$ cat src/rtl/ifetch_queue.sv
// Instruction-fetch front end: a variable-latency req/ack fetcher filling a small
// prefetch FIFO that presents {instr, PC+4} to the IF/ID boundary.
//
// state | meaning
// IDLE  | no request outstanding (FIFO has no room for another entry)
// WAIT  | request at mem_addr outstanding; its data will be queued
// DROP  | request outstanding but stale after a redirect; its data is discarded
module ifetch_queue #(
  parameter int unsigned DEPTH    = 4,
  parameter logic [31:0] RESET_PC = 32'd0
) (
  input  logic        i_clk,
  input  logic        i_rst,
  input  logic        i_redirect,
  input  logic [31:0] i_redirect_pc,
  input  logic        i_stall,
  output logic        o_mem_req,
  output logic [31:0] o_mem_addr,
  input  logic        i_mem_ack,
  input  logic [31:0] i_mem_rdata,
  output logic        o_out_valid,
  output logic [31:0] o_out_instr,
  output logic [31:0] o_out_pc4
);

  localparam int unsigned   PW   = $clog2(DEPTH);
  localparam int unsigned   CW   = PW + 1;
  localparam logic [CW-1:0] FULL = CW'(DEPTH);

  localparam logic [1:0] S_IDLE = 2'd0;
  localparam logic [1:0] S_WAIT = 2'd1;
  localparam logic [1:0] S_DROP = 2'd2;

  logic [1:0]    r_state;
  logic [1:0]    w_state_nx;
  logic          r_mem_req;
  logic          w_mem_req_nx;
  logic [31:0]   r_mem_addr;
  logic [31:0]   w_mem_addr_nx;
  logic [31:0]   r_fetch_pc;
  logic [31:0]   w_fetch_pc_nx;

  logic [CW-1:0] r_count;
  logic [CW-1:0] w_count_sum;
  logic [PW-1:0] r_rd_ptr;
  logic [PW-1:0] r_wr_ptr;
  logic [31:0]   r_fifo_instr [DEPTH];
  logic [31:0]   r_fifo_pc4   [DEPTH];

  logic          w_out_valid;
  logic          w_pop;
  logic          w_push;
  logic          w_space_next;
  logic [31:0]   w_target;
  logic [31:0]   w_fetch_pc4;

  assign w_target     = {i_redirect_pc[31:2], 2'b00};
  assign w_fetch_pc4  = r_fetch_pc + 32'd4;
  assign w_out_valid  = (r_count != '0);
  assign w_pop        = w_out_valid & ~i_stall & ~i_redirect;
  assign w_push       = (r_state == S_WAIT) & i_mem_ack & ~i_redirect;
  assign w_count_sum  = r_count + {{(CW-1){1'b0}}, w_push} - {{(CW-1){1'b0}}, w_pop};
  assign w_space_next = (w_count_sum < FULL);

  assign o_mem_req   = r_mem_req;
  assign o_mem_addr  = r_mem_addr;
  assign o_out_valid = w_out_valid;
  assign o_out_instr = w_out_valid ? r_fifo_instr[r_rd_ptr] : 32'd0;
  assign o_out_pc4   = w_out_valid ? r_fifo_pc4[r_rd_ptr]   : 32'd0;

  // In WAIT, mem_addr always equals fetch_pc; in DROP, fetch_pc holds the pending target.
  always_comb begin
    w_state_nx    = r_state;
    w_mem_req_nx  = r_mem_req;
    w_mem_addr_nx = r_mem_addr;
    w_fetch_pc_nx = r_fetch_pc;
    case (r_state)
      S_IDLE: begin
        if (i_redirect) begin
          w_fetch_pc_nx = w_target;
          w_mem_addr_nx = w_target;
          w_mem_req_nx  = 1'b1;
          w_state_nx    = S_WAIT;
        end else if (w_space_next) begin
          w_mem_addr_nx = r_fetch_pc;
          w_mem_req_nx  = 1'b1;
          w_state_nx    = S_WAIT;
        end
      end
      S_WAIT: begin
        if (i_mem_ack && i_redirect) begin
          w_fetch_pc_nx = w_target;
          w_mem_addr_nx = w_target;
        end else if (i_mem_ack) begin
          w_fetch_pc_nx = w_fetch_pc4;
          if (w_space_next) begin
            w_mem_addr_nx = w_fetch_pc4;
          end else begin
            w_mem_req_nx = 1'b0;
            w_state_nx   = S_IDLE;
          end
        end else if (i_redirect) begin
          w_fetch_pc_nx = w_target;
          w_state_nx    = S_DROP;
        end
      end
      S_DROP: begin
        if (i_mem_ack) begin
          w_state_nx = S_WAIT;
          if (i_redirect) begin
            w_fetch_pc_nx = w_target;
            w_mem_addr_nx = w_target;
          end else begin
            w_mem_addr_nx = r_fetch_pc;
          end
        end else if (i_redirect) begin
          w_fetch_pc_nx = w_target;
        end
      end
      default: begin
        w_state_nx   = S_IDLE;
        w_mem_req_nx = 1'b0;
      end
    endcase
  end

  always_ff @(posedge i_clk or posedge i_rst) begin
    if (i_rst) begin
      r_state    <= S_IDLE;
      r_mem_req  <= 1'b0;
      r_mem_addr <= RESET_PC;
      r_fetch_pc <= RESET_PC;
    end else begin
      r_state    <= w_state_nx;
      r_mem_req  <= w_mem_req_nx;
      r_mem_addr <= w_mem_addr_nx;
      r_fetch_pc <= w_fetch_pc_nx;
    end
  end

  always_ff @(posedge i_clk or posedge i_rst) begin
    if (i_rst) begin
      r_count  <= '0;
      r_rd_ptr <= '0;
      r_wr_ptr <= '0;
    end else if (i_redirect) begin
      r_count  <= '0;
      r_rd_ptr <= '0;
      r_wr_ptr <= '0;
    end else begin
      r_count <= w_count_sum;
      if (w_pop)
        r_rd_ptr <= r_rd_ptr + 1'b1;
      if (w_push)
        r_wr_ptr <= r_wr_ptr + 1'b1;
    end
  end

  // Entry storage needs no reset: it is only visible while count is non-zero.
  always_ff @(posedge i_clk) begin
    if (w_push) begin
      r_fifo_instr[r_wr_ptr] <= i_mem_rdata;
      r_fifo_pc4[r_wr_ptr]   <= w_fetch_pc4;
    end
  end

  a_no_overflow: assert property (@(posedge i_clk) disable iff (i_rst)
    !(w_push && !w_pop && (r_count == FULL)));

  a_ack_needs_req: assert property (@(posedge i_clk) disable iff (i_rst)
    !(i_mem_ack && !r_mem_req));

endmodule

$ cat config.mk
export PLATFORM = ihp-sg13g2
export DESIGN_NAME = ifetch_queue
export DESIGN_NICKNAME = d
export VERILOG_FILES = /design/src/rtl/ifetch_queue.sv
export SDC_FILE = /design/constraint.sdc
export NUM_CORES = 1
export LEC_CHECK = 0
export ABC_AREA = 1
export BUFFER_PORTS_ARGS = -buffer_cell sg13g2_buf_2
export CAP_MARGIN = 20
export CORE_AREA = 18 18 316 319
export DETAILED_ROUTE_END_ITERATION = 12
export DIE_AREA = 0 0 334 337
export GPL_TIMING_DRIVEN = 1
export MAX_ROUTING_LAYER = Metal4
export PLACE_DENSITY = 0.54
export SETUP_SLACK_MARGIN = 0.2
export SKIP_CTS_REPAIR_TIMING = 1
export SLEW_MARGIN = 20
export SYNTH_ARGS = -nofsm -noshare
export SYNTH_HDL_FRONTEND = slang
export SYNTH_SLANG_ARGS = --single-unit
$ cat constraint.sdc
create_clock -name i_clk -period 6 [get_ports i_clk]
set_input_delay 0.9 -clock i_clk [delete_from_list [all_inputs] [get_ports i_clk]]
set_output_delay 0.9 -clock i_clk [all_outputs]
set_load 0.005 [all_outputs]
==> results of run 1 <==
[flip-flops by register name (all words and copies together) (netlist names)]
signal and flops:
r_fifo_pc4 128, o_mem_req 1, r_fifo_instr 128, r_count 3, o_mem_addr 32, r_wr_ptr 2, r_rd_ptr 2, r_fetch_pc 32
r_state 2
[critical path: cells and delay by family]
kind	cells	cell delay, ns
compound gates	3	0.17
xor+xnor	1	0.12
simple gates	8	0.90
buf+inv	11	1.40
[per-stage QoR]
step	total power, mW	std cells	hold WS (ns)	utilization [%]
after floorplan	5.90	2329	0.275	-
final	8.86	2591	0.294	41.6
after global placement	6.75	2533	0.283	38.6
after global routing	9.38	2591	0.309	41.6
after detailed placement	6.80	2533	0.282	38.6
after CTS	8.94	2591	0.300	41.6
[cell type report]
cell class / instances / area [um2] / share of cell area, %
Tie cell: 256 / 1860 / 5.03
Multi-Input combinational cell: 1364 / 12100 / 32.8
Sequential cell: 330 / 16200 / 43.8
Timing Repair Buffer: 375 / 3020 / 8.18
Clock buffer: 58 / 2630 / 7.12
Inverter: 208 / 1140 / 3.10
[layout by cell type (no fill, tap or decap), drive strengths merged, types with 14 or more instances in the layout]
cell / synthesis / routed
buf: 171 / 433
a21oi: 397 / 397
dfrbpq: 330 / 330
nor2: 261 / 261
tiehi: 1 / 256
inv: 208 / 208
o21ai: 193 / 193
nand2: 166 / 166
nand2b: 129 / 129
nand3: 88 / 88
a22oi: 41 / 41
a21o: 16 / 16
nor3: 16 / 16
a221oi: 15 / 15
xnor2: 14 / 14
[worst max-delay path by stage]
| stage | startpoint | endpoint | slack, ns | depth (start not counted) |
|---|---|---|---|---|
| 2_1_floorplan | i_redirect | o_mem_addr[2] | 3.46 | 19 |
| 3_3_place_gp | i_redirect | o_mem_addr[0] | 2.41 | 23 |
| 3_5_place_dp | i_redirect | o_mem_addr[0] | 2.35 | 23 |
| 4_1_cts | i_redirect | o_mem_addr[0] | 2.66 | 23 |
| 5_1_grt | i_redirect | o_mem_addr[1] | 2.33 | 23 |
| 6_report | i_redirect | o_mem_addr[0] | 2.64 | 23 |
[per-layer routing]
| metal | vias up | track usage (%) | share of wire (%) |
|---|---|---|---|
| Metal5 | - | - | 0 |
| Metal3 | 126 | 13.3 | 48 |
| Metal1 | 7878 | - | - |
| Metal4 | 0 | 0 | 1.4 |
| Metal2 | 6694 | 17.5 | 51 |
[kinds of logic (layout without fill, tap and decap cells)]
family	Yosys count	in the layout	synth area share [%]
xor+xnor	16	16	0.754
other cells	1	256	0.0236
mux	12	12	0.707
flops	330	330	52.5
simple gates	674	674	17.6
buf+inv	379	641	8.20
compound gates	662	662	20.3
[power groups by stage]
stage / sequential, mW / clock (mW) / combinational [mW]
3_5_place_dp: 4.39 / 0 / 2.40
3_3_place_gp: 4.38 / 0 / 2.38
4_1_cts: 4.37 / 2.14 / 2.43
5_1_grt: 4.43 / 2.22 / 2.73
6_report: 4.37 / 2.11 / 2.38
2_1_floorplan: 4.30 / 0 / 1.60
==> flow_results.org, run 1 <==
** Outcome
- Run status :: complete, no violations

** Timing
- Final number of max-transition violations :: 0
- Worst slew margin relative to its limit :: 71.0%
- For the finished layout, the period the worst path requires is 3.36 ns.
- Final count of hold timing violations :: 0
- Transition time of the tightest slew-check pin :: 0.726 ns
- Setup repair after global routing left no endpoint under its margin.
- Max Fclk :: 0.298 GHz
- The worst path uses 55.9% of the clock period.
- Total negative setup slack :: 0 ns
- Number of max-fanout violations in the final report :: 0
- Post-Route Skew :: 0.00627 ns
- Setup slack of the critical path after layout :: 2.64 ns
- Setup violations remaining at the end of the flow were counted as 0.

** Critical path
- By startpoint and endpoint, the worst setup path is classified as input port to flop.
- Startpoint type of the worst setup path :: input port
- Walking the worst path, the cells encountered are buf_2 > buf_1 > buf_1 > nor3_1 > inv_1 > nor2_1 > a21oi_1 > inv_1 > nand2_1 > inv_1 > nand2_1 > o21ai_1 > xnor2_1 > nand2_1 > nor2_1 > inv_1 > nand3_1 > inv_1 > buf_1 > buf_1 > buf_1 > nand3_1 > o21ai_1.
- Register-to-register path setup slack :: 2.71 ns
- The endpoint identified for the worst register-to-register timing path is o_mem_addr[29].
- Critical path endpoint category :: flop
- Req. time, crit path :: 6.15 ns
- CP max FO :: 8
- Cell with the largest stage delay on the worst path :: sg13g2_nor3_1
- Critical path data arrival time :: 3.50 ns
- The worst register-to-register path has a depth of 15.
- Largest stage delay on the critical path :: 0.20 ns
- In this run the critical register-to-register path is launched from r_fetch_pc[2].

** GRT
- Number of global-route vias before repair :: 15.6k
- Maximum number of pins on one net before global-route repair :: 9
- Global-route usage over all layers :: 10.5%
- Overflow left after global routing :: 0
- Global-route wire length before repair :: 102,000 um
- The initial antenna violation count was 0.

** Synthesis
- Ys Warns :: 1
- Count of mapped cells out of synthesis :: 2,074
- Of the post-synthesis cell area, the dominant cell type holds 52.5%.
- By area the synthesized netlist is led by sg13g2_dfrbpq_1, sg13g2_a21oi_1, sg13g2_nor2_1.
- Synthesis inferred 330 register bits.
- The netlist uses 31 different library cells.
- Avg Synthesized Cell Area :: 14.9 um2
- Main synth FF type :: sg13g2_dfrbpq_1
- Largest area contributor in the netlist :: sg13g2_dfrbpq_1
- In the post-synthesis netlist, the cell with the most instances is sg13g2_a21oi_1.
- The commonest cells after synthesis are sg13g2_a21oi_1, sg13g2_dfrbpq_1, sg13g2_nor2_1.
- Portion of the post-synthesis area used by sequential elements :: 52.5%
- Post-synthesis instance area :: 30,800 um2

** Clock tree
- Clock Tree Buf Depth :: 3
- The tree is rooted in a sg13g2_buf_16.
- Clock-pin slew was measured on the worst setup and hold paths at 0.02 ns.
- The H-tree was split into 3 levels.
- TritonCTS Buffers :: 51
- The later pin in the worst-skew pair is clocked with a latency of 0.28 ns.
- TritonCTS clock tree :: done
- CTS sink count :: 330

** Detailed routing
- Summed over all layers, the routed wires come to 65,800 um.
- Count of routing violations after the opening detailed-route iteration :: 588
- In the routed layout, each cell is associated on average with a via count of 5.67.
- The first detailed-routing pass ran for 5 iterations.
- Post-route ant nets :: 0
- In the routed design, unresolved DRC markers number 0.
- Metal4 routed WL :: 898 um
- Average wire per cell in the routed design :: 25.4 um
- The final route contains 14.7k vias.
- After detailed routing, the wire length on Metal2 is 33,300 um.
- Summed over all nets, wire length on Metal3 after detailed routing comes to 31,600 um.

** Layout
- The final layout contains 2,655 nets.
- Relative to the synthesized area, the layout overhead comes to 19.9%.
- Final cell area excluding filler cells :: 36,900 um2
- In the final layout, the share of cells above drive strength 1 is 9.46%.
- 0 antenna diodes ended up in the layout.
- After filler insertion, the fill cell instance count of the layout stands at 5,606.

** Pwr
- Power Density :: 240 nW/um2
- The clock network accounts for 23.8% of the total power.
- Of the total power, registers draw 49.3%.
- The internal power of the cells totals 6.46 mW.
- Highest ir drop seen on vdd :: 3570 uV
- In this run the static leakage power is 3420 nW.
- Net Sw Frac :: 27.1%
- Combinational cells account for 26.9% of the total power.
- Switching power of the nets :: 2.40 mW

** Floorplanning
- After floorplanning, the core was divided into 79 placement rows.
- I/O pins :: 167
- Die Area :: 113,000 um2
- For this floorplan the total number of well-tap instances is 0.
- The initial utilization of the core area, before any placement, comes to 34.7%.
- In this run the standard cell core region covers 88,900 um2.
- From bottom edge to top edge, the die measures 337 um.
- The die is 334 um wide.

** Placement
- Buffers on Ports :: 164
- Post-DP Area :: 34,300 um2
- Detailed placement finished with a half-perimeter wire length of 51,100 um.
- Routability Congestion :: 0.623
- Before CTS, the worst setup slack after placement is 2.35 ns.

** Worst hold path
- The path with the worst hold slack has its endpoint at o_mem_addr[20].
- The worst hold path belongs to the class flop to flop.
- Along the worst hold path, the cell count comes to 2.
- The worst hold path begins at o_mem_addr[20].

** Job
- Max-Cap Viols :: 0
(Power assumes the default switching activity.)
==> run 2: changes to the inputs <==
clock period = 3.23 ns   (was 6 ns; I/O delays follow)
==> flow_results.org, run 2 (same netlist as run 1, synthesis figures left out) <==
** Outcome
- Run status :: complete, no violations

** Detailed routing
- In this run, the number of DRC markers left after iteration 0 of detailed routing was 583.
- The routed layout has 14.9k vias.
- Detailed-route DRC error count :: 0
- The pre-antenna-repair detailed-routing pass consisted of 5 iterations.
- The final layout contains routed wiring with a total length of 67,700 um.
- Post-route ant nets :: 0
- Using the TritonRoute via totals, the vias-per-cell ratio works out to 5.70.
- Average wire per cell in the routed design :: 25.8 um

** Critical path
- Crit Path Class :: flop to flop
- STA classifies the critical path endpoint as a flop.
- STA puts the critical path data required time at 3.39 ns.
- Data on the critical path arrives at its endpoint at 2.85 ns.
- The worst setup path is launched from a flop.
- Along the worst path, the maximum fanout reaches 6.

** Pwr
- For this design the ratio of total power to cell area is 443 nW/um2.
- Total power draw :: 16.5 mW
- Static leakage :: 3400 nW
- Highest ir drop seen on vdd :: 6130 uV

** Clock tree
- TritonCTS Buffers :: 51
- H-tree level count :: 3
- CTS saw 330 sinks.
- After clock tree synthesis, the clock-pin slew on the worst setup and hold paths is 0.03 ns.
- CTS root buf :: sg13g2_buf_16
- For the worst-skew pair, the clock arrives at the later sink with an insertion delay of 0.28 ns.
- Clock Tree Buf Depth :: 3
- TritonCTS built the clock tree.

** GRT
- Number of global-route vias before repair :: 15.7k
- Entering global routing, the biggest net connects 9 pins.
- For this run, the total global-route usage over all layers was measured as 10.8%.
- Number of antenna violations at the first check in global routing :: 0
- Overflow left after global routing :: 0
- The first global-routing pass estimated 104,000 um of wire.

** Floorplanning
- After floorplanning, the core was divided into 79 placement rows.
- From left edge to right edge, the die measures 334 um.
- Floorplan Core Area :: 88,900 um2
- Measured along the y axis, the die boundary spans 337 um.
- The die covers 113,000 um2.
- Initial core utilization :: 34.7%
- I/O pins :: 167
- Across the placement rows, the number of tap cells is 0.

** Layout
- The sequential cells in the finished layout cover a total of 16,200 um2.
- The post-route netlist has 10.0% of its cells at a drive strength greater than 1.
- The repair_antennas step left the layout with diodes totalling 0.
- Summing all multi-input logic gate instances after layout gives 12,100 um2.
- Leading cell type in the layout, fill and taps excluded :: sg13g2_a21oi_1
- From synthesis to final layout, the design area changed by 21.1%.
- Count of nets after finishing :: 2,688
- Fill count :: 5,624
- Post-layout util :: 42.0%
- In the final layout, the registers with the most flip-flops are r_fifo_instr (128), r_fifo_pc4 (128).
- The top cell types in the final layout, fill and taps aside, are sg13g2_a21oi_1, sg13g2_dfrbpq_1, sg13g2_nor2_1.
- Once layout is complete, the cells apart from fillers number 2,624.

** Timing
- Final number of max-transition violations :: 0
- The number of hold violations in the final report came to 0.
- Setup violations remaining at the end of the flow were counted as 0.
- Headroom to the max-slew limit came out at 70.5%.
- The final critical path takes up 83.2% of the cycle.
- Transition time of the tightest slew-check pin :: 0.741 ns
- Based on the critical path, the design can be clocked at up to 0.372 GHz.
- The worst path in the final design needs a cycle of 2.69 ns, including I/O delays and setup.
- The number of max-fanout violations in the final report is 0.
- Setup slack of the critical path after layout :: 0.541 ns
- On the final layout, the worst clock skew is 0.00670 ns.
- Setup repair after global routing left no endpoint under its margin.
- Setup total negative slack on the finished layout was measured at 0 ns.

** Worst hold path
- The path class of the tightest hold or removal check is flop to flop.

** Job
- Max-Cap Viols :: 0

** Placement
- At the placement stage, the worst setup path has a slack of 0.503 ns.
- Inst Count DP :: 2,566
- At the end of routability-driven placement, the weighted congestion stood at 0.618.
- After legalization and detailed placement, the total HPWL measured 52,200 um.
- Buffers on Ports :: 164
[run 2: final timing paths]
| check | start | end | slack [ns] | cells past startpoint |
|---|---|---|---|---|
| max | r_fetch_pc[3] | o_mem_addr[29] | 0.54 | 15 |
| min | o_mem_addr[20] | o_mem_addr[20] | 0.29 | 2 |
| max reg2reg | r_fetch_pc[3] | o_mem_addr[29] | 0.54 | 15 |
| min reg2reg | o_mem_addr[20] | o_mem_addr[20] | 0.29 | 2 |
| max in group asynchronous | i_rst | r_wr_ptr[1] | 1.97 | 5 |
| min in group asynchronous | i_rst | o_mem_addr[5] | 0.52 | 2 |
[run 2: worst max-delay path: stages, from the launching register on]
cell	delay, ns
sg13g2_dfrbpq_1	0.21
sg13g2_nand3_1	0.14
sg13g2_nor3_2	0.14
sg13g2_nand4_1	0.25
sg13g2_nor3_2	0.17
sg13g2_nand4_1	0.25
sg13g2_nor2_2	0.13
sg13g2_nand4_1	0.20
sg13g2_nor3_2	0.18
sg13g2_nand4_1	0.25
sg13g2_nor2_2	0.20
sg13g2_nand2_1	0.08
sg13g2_nand2_1	0.06
sg13g2_nand3_1	0.15
sg13g2_nand2b_1	0.09
sg13g2_a21oi_2	0.06
[run 2: area by class of cell]
cell class | instances | area share [%]
flip-flops and latches | 330 | 43.3
multi-input cells | 1364 | 32.5
repair buffers | 408 | 9.06
clock buffers | 58 | 7.05
tie cells | 256 | 4.98
inverters | 208 | 3.07
[run 2: where the power goes]
part	switching, mW	total [mW]	internal (mW)
clock network	1.33	3.94	2.61
registers	0.480	8.11	7.63
logic	2.70	4.48	1.78
[run 2: per-stage QoR]
step	area [um2]	hold slack, ns
5_1_grt	37300	0.308
2_1_floorplan	32700	0.275
6_report	37300	0.289
4_1_cts	37300	0.297
3_3_place_gp	34700	0.284
3_5_place_dp	34700	0.282
[run 2: layer usage]
layer	vias to the layer above	global-route usage (%)	wire length (um)
Metal5	-	-	0
Metal4	0	0	1140
Metal3	222	13.6	32600
Metal2	6770	18.0	34000
Metal1	7954	-	-
==> run 3: changes to the inputs <==
PLACE_DENSITY = 0.56   (was 0.54)
clock period = 2.2 ns   (was 3.23 ns; I/O delays follow)
==> flow_results.org, run 3 (same netlist as run 1, synthesis figures left out) <==
** Outcome
- The flow ran to the end, and the final reports show no timing, DRC or antenna violations.

** Floorplanning
- Initial core utilization :: 34.7%
- Vertical die dimension :: 337 um
- Row generation in the floorplan step produced 79 rows.
- The region available for standard cell placement spans 88,900 um2.
- Chip width :: 334 um
- Die Area :: 113,000 um2
- Across the placement rows, the number of tap cells is 0.
- During I/O placement, the number of pins put on the boundary was 167.

** Clock tree
- Clock-pin slew was measured on the worst setup and hold paths at 0.03 ns.
- The tree built by TritonCTS fans out to 330 sinks.
- Clock insertion delay at the later pin of the skew report :: 0.29 ns
- TritonCTS clock tree :: done
- Clock Tree Buf Depth :: 3
- CTS root buf :: sg13g2_buf_16
- The H-tree generated during clock tree synthesis spans 3 levels.
- TritonCTS Buffers :: 51

** Timing
- Setup repair after global routing could not meet its margin everywhere.
- At the pin with the least slew margin, the transition time is 0.382 ns.
- The number of hold violations in the final report was 0.
- Post-Route Skew :: 0.0108 ns
- For the finished layout, the period the worst path requires is 2.19 ns.
- After layout, the worst path uses 99.6% of the clock period.
- Setup violations remaining at the end of the flow were counted as 0.
- Final number of max-transition violations :: 0
- Derived from the worst setup path, the maximum achievable clock frequency is 0.456 GHz.
- Number of max-fanout violations in the final report :: 0
- Worst slew margin relative to its limit :: 84.7%

** Layout
- The layout has 5,547 filler cells.
- The area growth from synthesis to layout is 24.1%.
- Final cell area excluding filler cells :: 38,200 um2
- 0 antenna diodes ended up in the layout.
- Cells fill 43.0% of the core in the end.
- The count of cells in the finished layout, fillers not included, comes to 2,705.
- Leading cell type in the layout, fill and taps excluded :: sg13g2_a21oi_1
- Leaving out fill and tap cells, the most frequent cells in the layout are sg13g2_a21oi_1, sg13g2_dfrbpq_1, sg13g2_buf_1.
- In the final design database the tool counted 2,769 nets.
- In the final layout, the registers with the most flip-flops are r_fifo_instr (128), r_fifo_pc4 (128).
- Share of post-route cells with drive strength above 1 :: 13.0%

** GRT
- Overflow left after global routing :: 0
- Number of global-route vias before repair :: 15.9k
- Global-route usage over all layers :: 11.0%
- Entering global routing, the biggest net connects 9 pins.
- Global-route wire length before repair :: 106,000 um
- The initial antenna violation count came to 0.

** Detailed routing
- In this run the remaining antenna-violating nets after routing total 0.
- The first detailed-routing pass ran for 5 iterations.
- Detail-routed via count per cell :: 5.59
- Final wirelength :: 68,800 um
- Count of routing violations after the opening detailed-route iteration :: 638
- Detailed-route DRC error count :: 0
- Detailed routing inserted a total of 15.1k vias.
- Average wire per cell in the routed design :: 25.4 um

** Critical path
- Startpoint type of the worst setup path :: flop
- Req. time, crit path :: 2.36 ns
- CP max FO :: 4
- The worst setup path is captured at a flop.
- The critical path is of the flop to flop type.
- At the worst endpoint, the arrival time is 2.35 ns.

** Placement
- In this run the cell area measured after placement is 35,100 um2.
- The HPWL after detailed placement is 53,100 um.
- Buffers on Ports :: 164
- In this run, placement finished with an instance count of 2,624.
- The congestion estimate from routability-driven global placement came to 0.649.

** Pwr
- Highest ir drop seen on vdd :: 22,700 uV
- The analysis attributes to cell leakage a power of 3350 nW.
- For this design the ratio of total power to cell area is 648 nW/um2.

** Worst hold path
- The path class of the tightest hold or removal check is input port to flop.

** Job
- Max-Cap Viols :: 0
-- run 3: changes by cell type in the layout (fill, tap and decap cells not counted), moves of 8 or more --
cell,before,now
sg13g2_a21oi_1,392,378
sg13g2_a21oi_2,5,19
sg13g2_buf_1,226,264
sg13g2_buf_2,176,208
sg13g2_buf_4,0,9
sg13g2_inv_1,203,195
sg13g2_nand2_1,161,149
sg13g2_nand2_2,5,17
-- run 3: cell type report --
type,count,area (um2),area share [%]
multi-input combinational,1364,12300,32.1
tie,256,1860,4.86
clock buffer,58,2630,6.88
inverter,208,1170,3.07
timing repair buffer,489,4120,10.8
sequential,330,16200,42.3
-- run 3: routing by layer --
layer   wire, um  global-route usage, %  vias up  part of all wire [%]
Metal4      1230                 0.0533        0                   1.8
Metal2     34700                   18.1     6794                    50
Metal5         0                      -        -                     0
Metal3     32900                   13.9      230                    48
Metal1         -                      -     8103                     -
-- run 3: final timing paths --
kind | depth (start not counted) | start | slack, ns | end
max | 18 | r_fetch_pc[4] | 0.009 | o_mem_addr[30]
max reg2reg | 18 | r_fetch_pc[4] | 0.009 | o_mem_addr[30]
max in group asynchronous | 4 | i_rst | 1.22 | r_wr_ptr[0]
min reg2reg | 2 | o_mem_addr[20] | 0.28 | o_mem_addr[20]
min | 3 | i_mem_rdata[15] | 0.22 | r_fifo_instr[2][15]
min in group asynchronous | 2 | i_rst | 0.36 | o_mem_addr[11]
-- run 3: stage by stage --
step	TNS [ns]	setup slack (ns)	hold WS, ns	total power [mW]
after floorplan	0	0.0585	0.275	16.1
after global placement	0	0.0276	0.279	18.7
after detailed placement	-0.0325	-0.0131	0.288	18.9
after CTS	-0.230	-0.0402	0.164	24.7
after global routing	-5.04	-0.220	0.164	26.2
final	0	0.00886	0.220	24.8
-- run 3: report_power, final --
part,internal (mW),total (mW),switching (mW)
combinational,2.97,7.12,4.15
clock,3.83,5.73,1.90
sequential,11.2,11.9,0.726
-- run 3: critical path, stage by stage, from the launching register on --
cell,delay (ns)
sg13g2_dfrbpq_1,0.18
sg13g2_buf_2,0.08
sg13g2_inv_2,0.03
sg13g2_nor3_2,0.07
sg13g2_nand4_1,0.18
sg13g2_nor3_2,0.16
sg13g2_nand3_1,0.18
sg13g2_nor3_2,0.12
sg13g2_nand3_1,0.12
sg13g2_nor3_2,0.13
sg13g2_nand3_1,0.14
sg13g2_nor3_2,0.19
sg13g2_nand3_1,0.13
sg13g2_nand2_1,0.06
sg13g2_nand2_2,0.09
sg13g2_nand2_2,0.04
sg13g2_nand3_1,0.07
sg13g2_nand2_1,0.05
sg13g2_nand2_1,0.05
